`src/rtl/seg7_pkg.sv`:
```
// Shared constants for the 7-segment scan driver: segment bit positions and hex glyph table.
package seg7_pkg;

  localparam int unsigned SEG_A  = 0;
  localparam int unsigned SEG_G  = 6;
  localparam int unsigned SEG_DP = 7;
  localparam int unsigned SEG_W  = 8;

  // Glyphs for 0..F, bits {g,f,e,d,c,b,a}, active-high.
  localparam logic [6:0] SEG_TABLE [16] = '{
    7'h3F, 7'h06, 7'h5B, 7'h4F, 7'h66, 7'h6D, 7'h7D, 7'h07,
    7'h7F, 7'h6F, 7'h77, 7'h7C, 7'h39, 7'h5E, 7'h79, 7'h71
  };

endpackage

```
`src/rtl/seg7_decode.sv`:
```
// Combinational hex-to-7-segment decoder with decimal point pass-through.
module seg7_decode
  import seg7_pkg::*;
(
  input  logic [3:0]       value,
  input  logic             dp,
  output logic [SEG_W-1:0] seg_c
);

  always_comb begin
    seg_c               = '0;
    seg_c[SEG_G:SEG_A]  = SEG_TABLE[value];
    seg_c[SEG_DP]       = dp;
  end

endmodule

```
`src/rtl/seg7_scan_driver.sv`:
```
// Multiplexed 7-segment scan driver with frame-synchronous double-buffered data.
// Optional leading-zero blanking is enabled by defining SEG7_LZ_BLANK_EN.
module seg7_scan_driver
  import seg7_pkg::*;
#(
  parameter int unsigned N_DIGITS = 4,
  parameter int unsigned PRESCALE = 4
) (
  input  logic                  clk,
  input  logic                  rst_n,
  input  logic                  enable,
  input  logic                  load,
  input  logic [4*N_DIGITS-1:0] numar,
  input  logic [N_DIGITS-1:0]   dp_in,
  output logic [SEG_W-1:0]      seg,
  output logic [N_DIGITS-1:0]   an,
  output logic                  frame_done
);

  localparam int unsigned NUM_W = 4 * N_DIGITS;
  localparam int unsigned IDX_W = (N_DIGITS > 1) ? $clog2(N_DIGITS) : 1;
  localparam int unsigned PRE_W = (PRESCALE > 1) ? $clog2(PRESCALE) : 1;

  logic [NUM_W-1:0]    pend_num, shad_num;
  logic [N_DIGITS-1:0] pend_dp, shad_dp;
  logic [PRE_W-1:0]    presc;
  logic [IDX_W-1:0]    idx;

  logic             tc_c, last_c, boundary_c;
  logic [3:0]       sel_val_c;
  logic             sel_dp_c, sel_blank_c;
  logic [SEG_W-1:0] dec_seg_c, seg_next_c;

  assign tc_c       = enable && (presc == PRE_W'(PRESCALE - 1));
  assign last_c     = (idx == IDX_W'(N_DIGITS - 1));
  assign boundary_c = tc_c && last_c;

  // Pick the shadow digit currently addressed by idx.
  always_comb begin
    sel_val_c = 4'h0;
    sel_dp_c  = 1'b0;
    for (int unsigned i = 0; i < N_DIGITS; i++) begin
      if (idx == IDX_W'(i)) begin
        sel_val_c = shad_num[4*i +: 4];
        sel_dp_c  = shad_dp[i];
      end
    end
  end

`ifdef SEG7_LZ_BLANK_EN
  // A digit is a leading zero when it and every more-significant digit are zero.
  always_comb begin
    logic zero_run;
    zero_run    = 1'b1;
    sel_blank_c = 1'b0;
    for (int i = N_DIGITS - 1; i >= 0; i--) begin
      zero_run = zero_run && (shad_num[4*i +: 4] == 4'h0);
      if ((i > 0) && zero_run && (idx == IDX_W'(i))) sel_blank_c = 1'b1;
    end
  end
`else
  assign sel_blank_c = 1'b0;
`endif

  seg7_decode u_decode (
    .value (sel_val_c),
    .dp    (sel_dp_c),
    .seg_c (dec_seg_c)
  );

  assign seg_next_c = sel_blank_c ? {dec_seg_c[SEG_DP], 7'h00} : dec_seg_c;

  // Pending captures every load; shadow only refreshes between frames or while dark.
  always_ff @(posedge clk or negedge rst_n) begin
    if (!rst_n) begin
      pend_num <= '0;
      pend_dp  <= '0;
      shad_num <= '0;
      shad_dp  <= '0;
    end else begin
      if (!enable || boundary_c) begin
        shad_num <= pend_num;
        shad_dp  <= pend_dp;
      end
      if (load) begin
        pend_num <= numar;
        pend_dp  <= dp_in;
      end
    end
  end

  // Prescaler and digit index.
  always_ff @(posedge clk or negedge rst_n) begin
    if (!rst_n) begin
      presc <= '0;
      idx   <= '0;
    end else if (!enable) begin
      presc <= '0;
      idx   <= '0;
    end else if (tc_c) begin
      presc <= '0;
      idx   <= last_c ? '0 : idx + IDX_W'(1);
    end else begin
      presc <= presc + PRE_W'(1);
    end
  end

  // Registered display outputs, one cycle behind idx.
  always_ff @(posedge clk or negedge rst_n) begin
    if (!rst_n) begin
      seg        <= '0;
      an         <= '0;
      frame_done <= 1'b0;
    end else if (!enable) begin
      seg        <= '0;
      an         <= '0;
      frame_done <= 1'b0;
    end else begin
      seg        <= seg_next_c;
      an         <= N_DIGITS'(1) << idx;
      frame_done <= boundary_c;
    end
  end

endmodule
```
`config.mk`:
```
export PLATFORM = asap7
export DESIGN_NAME = seg7_scan_driver
export DESIGN_NICKNAME = d
export VERILOG_FILES = /design/src/rtl/seg7_pkg.sv /design/src/rtl/seg7_decode.sv /design/src/rtl/seg7_scan_driver.sv
export SDC_FILE = /design/constraint.sdc
export NUM_CORES = 1
export LEC_CHECK = 0
export BUFFER_PORTS_ARGS = -buffer_cell BUFx2_ASAP7_75t_R
export CAP_MARGIN = 20
export CELL_PAD_IN_SITES_DETAIL_PLACEMENT = 0
export CELL_PAD_IN_SITES_GLOBAL_PLACEMENT = 1
export CORE_MARGIN = 1
export CORE_UTILIZATION = 43
export CORNER = WC
export CTS_BUF_LIST = BUFx16f_ASAP7_75t_R
export CTS_CLUSTER_SIZE = 40
export DETAILED_ROUTE_END_ITERATION = 7
export GPL_TIMING_DRIVEN = 0
export PLACE_DENSITY = 0.82
export SYNTH_ARGS = -nofsm -noshare
export SYNTH_HDL_FRONTEND = slang
export SYNTH_SLANG_ARGS = --single-unit
```
`constraint.sdc`:
```
# times in ps, capacitances in fF
create_clock -name clk -period 390 [get_ports clk]
set_input_delay 58.5 -clock clk [delete_from_list [all_inputs] [get_ports clk]]
set_output_delay 58.5 -clock clk [all_outputs]
set_load 1 [all_outputs]
```
==> results of run 1 <==
==> state kept, by name, indices dropped and copies added (netlist names) <==
| name | count |
|---|---|
| pend_num | 16 |
| shad_num | 16 |
| seg | 8 |
| an | 4 |
| pend_dp | 4 |
| shad_dp | 4 |
| idx | 2 |
| presc | 2 |
| frame_done | 1 |
==> per-layer routing <==
| layer | GRT usage, % | wire, um |
|---|---|---|
| M2 | 13.3 | 252 |
| M3 | 14.1 | 366 |
| M4 | 2.62 | 58 |
| M5 | 2.89 | 23 |
| M6 | 0 | 0 |
| M7 | 0 | 0 |
==> synth_stat cells <==
cell type / n
OR4x1: 6
AOI21x1: 14
NOR2x1: 21
BUFx3: 4
INVx3: 1
NAND2x2: 1
BUFx4f: 1
OAI21x1: 1
OR2x2: 3
OA21x2: 9
AOI221x1: 2
AO211x2: 6
OR3x1: 5
OA211x2: 12
AND2x2: 9
DFFASRHQNx1: 57
AND5x1: 1
TIEHIx1: 1
AND4x1: 1
MAJx2: 1
BUFx6f: 3
BUFx2: 9
NAND2x1: 17
AO21x1: 22
INVx1: 22
INVx2: 1
XOR2x2: 1
AOI211x1: 4
AND3x1: 21
==> layout make-up <==
cell class	instances	area share [%]
sequential	57	40.0
multi-input combinational	157	31.6
timing repair buffer	56	9.31
clock buffer	9	5.34
tie	57	4.61
tap	70	3.78
buffer	12	2.19
inverter	24	2.10
clock inverter	7	1.05
==> timing repair <==
item	4_1_cts	5_1_grt
gates resized for setup	12	18
setup buffers	13	3
endpoints found under the setup margin	27	27
hold buffers	0	0
pin swaps	17	8
cloned	1	2
==> critical path: stages (launching register included) <==
cell,delay (ps)
DFFASRHQNx1,104
BUFx3,50
NAND2x1,14
OA211x2,67
OR4x1,69
OR3x1,44
OA211x2,56
==> through the flow <==
step                power, mW  utilization [%]  TNS [ps]
CTS                     0.404             58.1      -136
finish                  0.403             59.2      -225
global placement        0.201             52.5      -766
detailed placement      0.203             53.0      -778
floorplan               0.187                -      -225
global route            0.416             59.2      -393
==> power groups by stage <==
stage	clock network, mW	logic [mW]	registers (mW)
6_report	0.197	0.0735	0.133
5_1_grt	0.204	0.0777	0.134
4_1_cts	0.199	0.0723	0.133
3_5_place_dp	0	0.0687	0.134
3_3_place_gp	0	0.0667	0.134
2_1_floorplan	0	0.0542	0.133
==> placed cells by master (no fill, tap or decap) <==
cell	n
OAI21x1	1
OA211x2	12
TIEHIx1	57
AND3x1	20
AND2x4	5
AOI211x1	4
AOI21x1	14
AOI221x1	2
BUFx12	2
DFFASRHQNx1	57
OR2x2	2
NOR2x2	2
BUFx2	46
AO211x2	6
NAND2x1	16
INVx2	4
OR4x1	6
MAJx2	1
NAND2x2	2
INVx1	22
XOR2x2	1
BUFx3	9
INVx3	1
OR3x1	5
BUFx6f	11
BUFx16f	9
NOR2x1	19
AND2x2	4
AND5x1	1
AO21x1	22
INVx6	2
INVx5	2
AND4x1	1
AND3x4	1
OR2x6	1
OA21x2	9
==> path summary, 6_finish.rpt <==
check | from | to | slack, ps | cells after the start
min reg2reg | pend_num[4]$_DFFE_PN0P_ | shad_num[4]$_DFFE_PN0P_ | 83 | 1
max in group asynchronous | rst_n | seg[2]$_DFF_PN0_ | 294 | 2
min | rst_n | pend_dp[3]$_DFFE_PN0P_ | -1 | 1
max reg2reg | idx[0]$_DFFE_PN0P_ | seg[2]$_DFF_PN0_ | -28 | 6
min in group clk | numar[1] | pend_num[1]$_DFFE_PN0P_ | 23 | 2
max | idx[0]$_DFFE_PN0P_ | seg[2]$_DFF_PN0_ | -28 | 6
==> kinds of logic after synthesis <==
kind of cell             share of synthesized area [%]
other                                            0.107
AO/OA/AOI/OAI                                     20.9
adder cells (fa/ha/maj)                          0.322
buffers and inverters                             6.52
AND/OR/NAND/NOR                                   18.7
XOR/XNOR                                         0.394
flip-flops                                        53.1
==> results.py, run 1 <==
metrics = {
    "yosys": {
        "ys_types": 29,
        "netlist_top_cells_area": "DFFASRHQNx1 (53%), AO21x1 (4.7%), AND3x1 (4.5%)",
        "syn_avg_cell_area_um2": 0.159,
        "synth_top_area_share_pct": 53.1,
        "synth.yosys.seq_area_share_pct": 53.1,
        "synth_seq_cells": 57,
        "synth_top_area_cell": "DFFASRHQNx1",
        "syn_area_um2": 40.7,
        "ys_warn_count": 1,
        "syn_inst": 256,
    },
    "global_routing": {
        "grt_pass1_wl_um": 1170,
        "grt.overflow.total": 0,
        "grt_usage_pct": 6.73,
        "grt_pass1_vias": 2550,
        "grt_max_degree": 21,
    },
    "placed_design": {
        "gp_congestion": 0.578,
        "place_inst": 419,
        "port_buffers": 35,
        "post_dp_cell_area_um2": 48.4,
        "dp_hpwl_um": 507,
        "post-place-ws_ps": -51.7,
    },
    "routing": {
        "wire_per_inst_um": 1.56,
        "vias_per_cell": 5.86,
        "dr.pass1.iters": 3,
        "route.detailed.drc": 0,
        "drt-initial-drc-count": 66,
        "via_count": 2632,
        "ant_nets": 0,
        "wl_um": 701,
    },
    "final_layout": {
        "multi_input_area_um2": 17.1,
        "diodes": 0,
        "final-seq-area_um2": 21.6,
        "fin_nets": 398,
        "fillers": 480,
        "layout-drive-gt1-share_pct": 34.8,
        "final_cell_area_um2": 54.0,
        "finalNonFillerCells": 449,
        "area_growth_pct": 32.7,
    },
    "setup_path": {
        "critical_path_arrival_ps": 470,
        "cp_max_fo": 5,
        "end_kind": "flip-flop",
        "worstPathRequired_ps": 441,
        "crit_path_start_kind": "flip-flop",
        "critPathKind": "flip-flop to flip-flop",
    },
    "cts": {
        "cts_buffers": 9,
        "ctsHtreeMaxLevel": 3,
        "clk_latency_ps": 65,
        "root_buffer": "BUFx16f",
        "cts_tree": "done",
        "cts.path.max_buffers": 2,
        "cts.clk_slew.worst_paths_ps": 15,
        "clkSinkCount": 57,
    },
    "power": {
        "power.leakage_nw": 522,
        "p_switching_mw": 0.111,
        "p_sw_share_pct": 27.5,
        "combPwrFrac_pct": 18.2,
        "ir_worst_vdd_mv": 2.58,
        "p_seq_share_pct": 33.0,
        "p_clk_share_pct": 48.8,
        "power_density_mw_per_mm2": 7460,
        "p_int_mw": 0.292,
    },
    "sta": {
        "finalCritPeriodShare_pct": 107,
        "fin_ws_ps": -28.3,
        "worst_pin_slew_ps": 92.2,
        "final_max_slew_viol_count": 0,
        "fmax_mhz": 2390,
        "max-slew-margin-rel_pct": 71.2,
        "finalClockSkew_ps": 4.91,
        "finalHoldViolCount": 2,
        "holdWs_ps": -0.991,
        "rsz0062_at_grt": "true",
        "fin_crit_ps": 418,
        "setup_viol": 17,
    },
    "floorplan": {
        "core_um2": 91.3,
        "io_pins": 37,
        "num_rows": 35,
        "start_util_pct": 44.6,
        "fp.dieArea_um2": 138,
        "die_h_um": 11.7,
        "die_width_um": 11.7,
    },
    "outcome": {
        "status": "complete, but fails checks",
        "failed_checks": "negative hold slack, negative setup slack",
    },
    "run": {
        "cap_viol_max_count": 0,
    },
    "min_path": {
        "min_path_type": "input pin to async pin",
    },
}
Power figures use the tool's default switching activity.
==> run 2, diff against run 1 <==
--- a/config.mk
+++ b/config.mk
@@ -5,6 +5,7 @@
 export SDC_FILE = /design/constraint.sdc
 export NUM_CORES = 1
 export LEC_CHECK = 0
+export ABC_AREA = 1
 export BUFFER_PORTS_ARGS = -buffer_cell BUFx2_ASAP7_75t_R
 export CAP_MARGIN = 20
 export CELL_PAD_IN_SITES_DETAIL_PLACEMENT = 0
@@ -15,7 +16,6 @@
 export CTS_BUF_LIST = BUFx16f_ASAP7_75t_R
 export CTS_CLUSTER_SIZE = 40
 export DETAILED_ROUTE_END_ITERATION = 7
-export GPL_TIMING_DRIVEN = 0
 export PLACE_DENSITY = 0.82
 export SYNTH_ARGS = -nofsm -noshare
 export SYNTH_HDL_FRONTEND = slang
==> run 2 against run 1 <==
Against the previous run: the flow finishes with violations (negative setup slack); core utilization increased by 0.71 points; clock power decreased by 3%; synthesized cell count increased by 8.6%; count of clock-buffer cells in the layout unchanged; critical endpoint is now seg[1]$_DFF_PN0_.
==> results.py, run 2 <==
metrics = {
    "outcome": {
        "status": "complete, but fails checks",
        "failed_checks": "negative setup slack",
    },
    "setup_path": {
        "critPathKind": "flip-flop to flip-flop",
        "end_kind": "flip-flop",
        "worstPathRequired_ps": 418,
        "cp_max_fo": 7,
        "critical_path_arrival_ps": 440,
        "crit_path_start_kind": "flip-flop",
    },
    "final_layout": {
        "fin_nets": 451,
        "largest_registers": "pend_num: 16 flops, shad_num: 16 flops, seg: 8 flops",
        "finalNonFillerCells": 504,
        "layout_common_cells": "BUFx2 (64), DFFASRHQNx1 (57), TIEHIx1 (57)",
        "layout_commonest_cell": "BUFx2",
        "diodes": 0,
        "layout-drive-gt1-share_pct": 33.3,
        "multi_input_area_um2": 17.5,
        "area_growth_pct": 36.3,
        "final-seq-area_um2": 21.6,
        "fillers": 509,
        "final_cell_area_um2": 57.2,
    },
    "yosys": {
        "synth_common_cells": "DFFASRHQNx1 (57), NOR2x1 (37), INVx1 (33)",
        "synth_top_area_cell": "DFFASRHQNx1",
        "syn_inst": 278,
        "yosysMostFrequentCell": "DFFASRHQNx1",
        "synth_seq_cells": 57,
        "synth.yosys.seq_area_share_pct": 51.5,
        "syn_avg_cell_area_um2": 0.151,
        "synth_top_area_share_pct": 51.5,
        "ys_types": 23,
        "netlist_top_cells_area": "DFFASRHQNx1 (52%), NOR2x1 (7.7%), OAI21x1 (6.4%)",
        "syn_area_um2": 41.9,
        "ys_warn_count": 1,
        "async_flop_share_pct": 100,
        "synth_flop_cell": "DFFASRHQNx1",
    },
    "sta": {
        "fmax_mhz": 2430,
        "final_max_slew_viol_count": 0,
        "holdWs_ps": 22.9,
        "rsz0062_at_grt": "true",
        "finalClockSkew_ps": 4.79,
        "finalCritPeriodShare_pct": 106,
        "tns_ps": -368,
        "finalHoldViolCount": 0,
        "max-slew-margin-rel_pct": 48.5,
        "worst_pin_slew_ps": 165,
        "setup_viol": 27,
        "fin_crit_ps": 412,
        "fin_ws_ps": -21.9,
    },
    "cts": {
        "cts.path.max_buffers": 2,
        "ctsHtreeMaxLevel": 3,
        "hold_buffers": 0,
        "cts_buffers": 9,
        "clkSinkCount": 57,
        "root_buffer": "BUFx16f",
        "cts_tree": "done",
        "clk_latency_ps": 64,
        "cts.clk_slew.worst_paths_ps": 14,
    },
    "floorplan": {
        "start_util_pct": 43.9,
        "die_width_um": 11.9,
        "core_um2": 95.5,
        "fp.dieArea_um2": 141,
        "io_pins": 37,
        "die_h_um": 11.9,
        "num_rows": 36,
    },
    "run": {
        "cap_viol_max_count": 0,
    },
    "placed_design": {
        "dp_hpwl_um": 529,
        "port_buffers": 36,
        "post_dp_cell_area_um2": 51.6,
        "gp_congestion": 0.548,
        "place_inst": 472,
    },
    "power": {
        "ir_worst_vdd_mv": 4.03,
        "power_density_mw_per_mm2": 8980,
        "power.leakage_nw": 560,
        "power_mw": 0.514,
    },
    "routing": {
        "ant_nets": 0,
        "wire_per_inst_um": 1.40,
        "route.detailed.drc": 0,
        "via_count": 2841,
        "vias_per_cell": 5.64,
        "dr.pass1.iters": 2,
        "dr_wl_m3_um": 363,
        "wl_m2_um": 275,
        "wl_m4_um": 52,
        "drt-initial-drc-count": 59,
        "wl_um": 708,
    },
    "global_routing": {
        "grt_usage_pct": 6.89,
        "grt_max_degree": 37,
        "grt_pass1_wl_um": 1210,
        "grt_pass1_vias": 2625,
        "grt.overflow.total": 0,
    },
    "min_path": {
        "min_path_type": "input pin to async pin",
    },
}
==> run 2: changes by cell type after synthesis, moves of 5 or more <==
cell     previous run  this run
AND3x1             21         4
AO211x2             6         0
AO21x1             22        27
INVx1              22        33
NOR2x1             21        37
NOR3x1              0         6
OA211x2            12         0
OAI21x1             1        23
OR3x1               5        10
OR4x1               6         0
==> run 2: path summary, 6_finish.rpt <==
path                                     startpoint                  endpoint  slack, ps  depth (start not counted)
min                                           rst_n           an[2]$_DFF_PN0_         23                          1
min in group clk                           dp_in[0]    pend_dp[0]$_DFFE_PN0P_         24                          2
max                              idx[1]$_DFFE_PN0P_          seg[1]$_DFF_PN0_        -22                          9
max in group asynchronous                     rst_n   pend_num[3]$_DFFE_PN0P_        253                          2
max reg2reg                      idx[1]$_DFFE_PN0P_          seg[1]$_DFF_PN0_        -22                          9
min reg2reg                shad_num[14]$_DFFE_PN0P_  shad_num[14]$_DFFE_PN0P_         82                          1
==> run 2: final cells by class <==
class | instances | share of cell area, %
tie cells | 57 | 4.36
repair buffers | 95 | 14.6
flip-flops and latches | 57 | 37.8
clock buffers | 9 | 5.05
clock inverters | 7 | 0.816
inverters | 37 | 3.06
multi-input cells | 170 | 30.7
well taps | 72 | 3.67
==> run 2: cells by family after synthesis <==
logic type / count (synthesis) / share of synthesized area, %
AOI/OAI and AO/OA: 79 / 19.7
buffers and inverters: 50 / 7.40
DFF: 57 / 51.5
other: 1 / 0.104
and+or+nand+nor: 91 / 21.2
==> run 2: report_power, final <==
group	internal (mW)	switching, mW	leakage (nW)
Clock	0.128	0.0641	70.0
Combinational	0.0816	0.0889	358
Sequential	0.138	0.0127	132
==> run 2: critical path: stages (launching register included) <==
cell	delay (ps)
DFFASRHQNx1	99
BUFx6f	43
BUFx3	30
NOR3x1	23
NOR2x1	26
NAND2x2	38
AND2x2	41
OAI21x1	23
BUFx3	35
AOI21x1	16
==> run 2: what timing repair did <==
item                                   4_1_cts  5_1_grt
gates cloned                                 2        0
resized for setup                           20        4
setup buffers                                9        5
pin swaps                                   14        7
setup endpoints to repair                   27       29
endpoints found under the hold margin        0        0
==> run 2: metal layers <==
metal | part of all wire (%) | up-vias | global-route usage, %
M4 | 7.3 | 20 | 3.31
M6 | 0 | 0 | 0
M3 | 51 | 111 | 13.5
M7 | 0 | - | 0
M2 | 39 | 1578 | 15.3
M1 | - | 1132 | -
M5 | 2.4 | 0 | 1.81
==> run 2: metrics by stage <==
step	worst slack (ps)	util [%]
final	-21.9	59.9
after global routing	-36.0	59.9
after CTS	-24.9	59.1
after detailed placement	-38.6	54.0
after global placement	-32.1	54.0
after floorplan	-60.3	-
==> run 3, diff against run 2 <==
--- a/config.mk
+++ b/config.mk
@@ -17,6 +17,7 @@
 export CTS_CLUSTER_SIZE = 40
 export DETAILED_ROUTE_END_ITERATION = 7
 export PLACE_DENSITY = 0.82
+export SETUP_SLACK_MARGIN = 20.0
 export SYNTH_ARGS = -nofsm -noshare
 export SYNTH_HDL_FRONTEND = slang
 export SYNTH_SLANG_ARGS = --single-unit
==> run 3 against run 2 <==
Against the previous run: the run still ends with negative setup slack unresolved; final area down 0.64%; core utilization decreased by 0.38 points; sequential share of layout area increased by 0.24 points.
==> results.py, run 3 (synthesis results as in run 2) <==
metrics = {
    "floorplan": {
        "core_um2": 95.5,
        "die_width_um": 11.9,
        "io_pins": 37,
        "fp.dieArea_um2": 141,
        "start_util_pct": 43.9,
        "num_rows": 36,
        "die_h_um": 11.9,
    },
    "power": {
        "combPwrFrac_pct": 33.1,
        "power_mw": 0.521,
        "ir_worst_vdd_mv": 3.22,
        "p_switching_mw": 0.170,
        "p_sw_share_pct": 32.7,
        "p_int_mw": 0.350,
        "p_seq_share_pct": 28.9,
        "power.leakage_nw": 553,
        "power_density_mw_per_mm2": 9170,
        "p_clk_share_pct": 38.0,
    },
    "final_layout": {
        "area_growth_pct": 35.5,
        "fillers": 501,
        "layout-drive-gt1-share_pct": 32.7,
        "fin_nets": 447,
        "fin_util_pct": 59.5,
        "layout_commonest_cell": "BUFx2",
        "largest_registers": "pend_num: 16 flops, shad_num: 16 flops, seg: 8 flops",
        "diodes": 0,
        "layout_common_cells": "BUFx2 (63), DFFASRHQNx1 (57), TIEHIx1 (57)",
    },
    "setup_path": {
        "reg2reg_to": "seg[3]$_DFF_PN0_",
        "critPathKind": "flip-flop to flip-flop",
        "crit_path_start_kind": "flip-flop",
        "end_kind": "flip-flop",
        "worstPathRequired_ps": 420,
        "cp_max_fo": 8,
        "worst-r2r-setup-slack_ps": -18,
        "r2r_cells": 10,
        "r2r_start": "idx[0]$_DFFE_PN0P_",
        "critical_path_arrival_ps": 438,
    },
    "placed_design": {
        "gp_congestion": 0.573,
        "port_buffers": 36,
        "dp_hpwl_um": 519,
        "post-place-ws_ps": -35.2,
    },
    "routing": {
        "via_count": 2707,
        "wl_m4_um": 54,
        "wire_per_inst_um": 1.40,
        "vias_per_cell": 5.41,
        "highest_layer": "M5",
        "dr.pass1.iters": 4,
        "dr_wl_m3_um": 357,
        "route.detailed.drc": 0,
        "ant_nets": 0,
        "wl_m2_um": 271,
        "wl_um": 700,
        "drt-initial-drc-count": 101,
    },
    "min_path": {
        "hold_start": "numar[13]",
        "worstHoldPathCells": 2,
        "min_path_type": "input pin to flip-flop",
        "hold_end": "pend_num[13]$_DFFE_PN0P_",
    },
    "sta": {
        "finalHoldViolCount": 0,
        "finalClockSkew_ps": 5.54,
        "worst_pin_slew_ps": 248,
        "max-slew-margin-rel_pct": 22.5,
        "setup_viol": 7,
        "tns_ps": -85.5,
        "fmax_mhz": 2450,
        "fin_ws_ps": -18.3,
        "finalCritPeriodShare_pct": 105,
        "final_max_slew_viol_count": 0,
        "fin_crit_ps": 408,
        "rsz0062_at_grt": "true",
    },
    "cts": {
        "clkSinkCount": 57,
        "cts.path.max_buffers": 2,
        "cts.clk_slew.worst_paths_ps": 16,
        "hold_buffers": 0,
        "clk_latency_ps": 65,
        "cts_tree": "done",
        "cts_buffers": 9,
        "root_buffer": "BUFx16f",
        "ctsHtreeMaxLevel": 3,
    },
    "global_routing": {
        "grt_max_degree": 58,
        "grt_usage_pct": 6.82,
        "grt.overflow.total": 0,
        "grt_pass1_vias": 2714,
        "grt_pass1_wl_um": 1200,
    },
    "run": {
        "cap_viol_max_count": 0,
    },
    "outcome": {
        "failed_checks": "negative setup slack",
        "status": "complete, but fails checks",
    },
}
run 3: what timing repair did:
| item | 4_1_cts | 5_1_grt |
|---|---|---|
| setup endpoints to repair | 7 | 9 |
| pin swaps | 12 | 14 |
| setup buffers | 10 | 1 |
| resized for setup | 10 | 10 |
run 3: cell type report:
| cell class | count | area (um^2) | share of cell area (%) |
|---|---|---|---|
| clock inverter | 7 | 0.569 | 1.00 |
| tie | 57 | 2.49 | 4.39 |
| clock buffer | 9 | 2.89 | 5.08 |
| multi-input combinational | 170 | 17.5 | 30.9 |
| timing repair buffer | 91 | 7.83 | 13.8 |
| tap | 72 | 2.10 | 3.70 |
| sequential | 57 | 21.6 | 38.0 |
| inverter | 37 | 1.79 | 3.16 |
run 3: worst max path at each step:
stage,from,to,cells after the start
global placement,idx[0]$_DFFE_PN0P_,seg[3]$_DFF_PN0_,10
floorplan,idx[1]$_DFFE_PN0P_,seg[3]$_DFF_PN0_,9
global route,idx[0]$_DFFE_PN0P_,seg[0]$_DFF_PN0_,10
CTS,idx[0]$_DFFE_PN0P_,seg[0]$_DFF_PN0_,10
finish,idx[0]$_DFFE_PN0P_,seg[3]$_DFF_PN0_,10
detailed placement,idx[1]$_DFFE_PN0P_,seg[4]$_DFF_PN0_,10
run 3: worst max-delay path, stage by stage (launching register included):
cell         delay, ps
DFFASRHQNx1         90
BUFx6f              44
INVx4               18
BUFx4f              30
NAND3x1             18
NAND2x1             28
NOR2x2              31
BUFx3               37
AOI21x1             33
NOR2x2              26
NOR2x2              17
run 3: routing by layer:
layer,global-route usage (%),vias up
M7,0,-
M6,0,0
M5,2.38,0
M4,2.73,22
M3,13.9,80
M2,14.5,1481
M1,-,1124
run 3: power by group through the flow:
stage          combinational (mW)  sequential (mW)  clock, mW
2_1_floorplan               0.110            0.152          0
3_3_place_gp                0.155            0.152          0
3_5_place_dp                0.156            0.152          0
4_1_cts                     0.169            0.151      0.199
5_1_grt                     0.182            0.152      0.205
6_report                    0.173            0.151      0.198
run 3: metrics by stage:
stage	hold slack (ps)	cell area, um^2	instances
2_1_floorplan	30.3	44.5	334
4_1_cts	23.0	56.5	499
6_report	22.9	56.8	500
5_1_grt	20.5	56.8	500
3_3_place_gp	82.8	51.8	473
3_5_place_dp	83.2	51.8	473
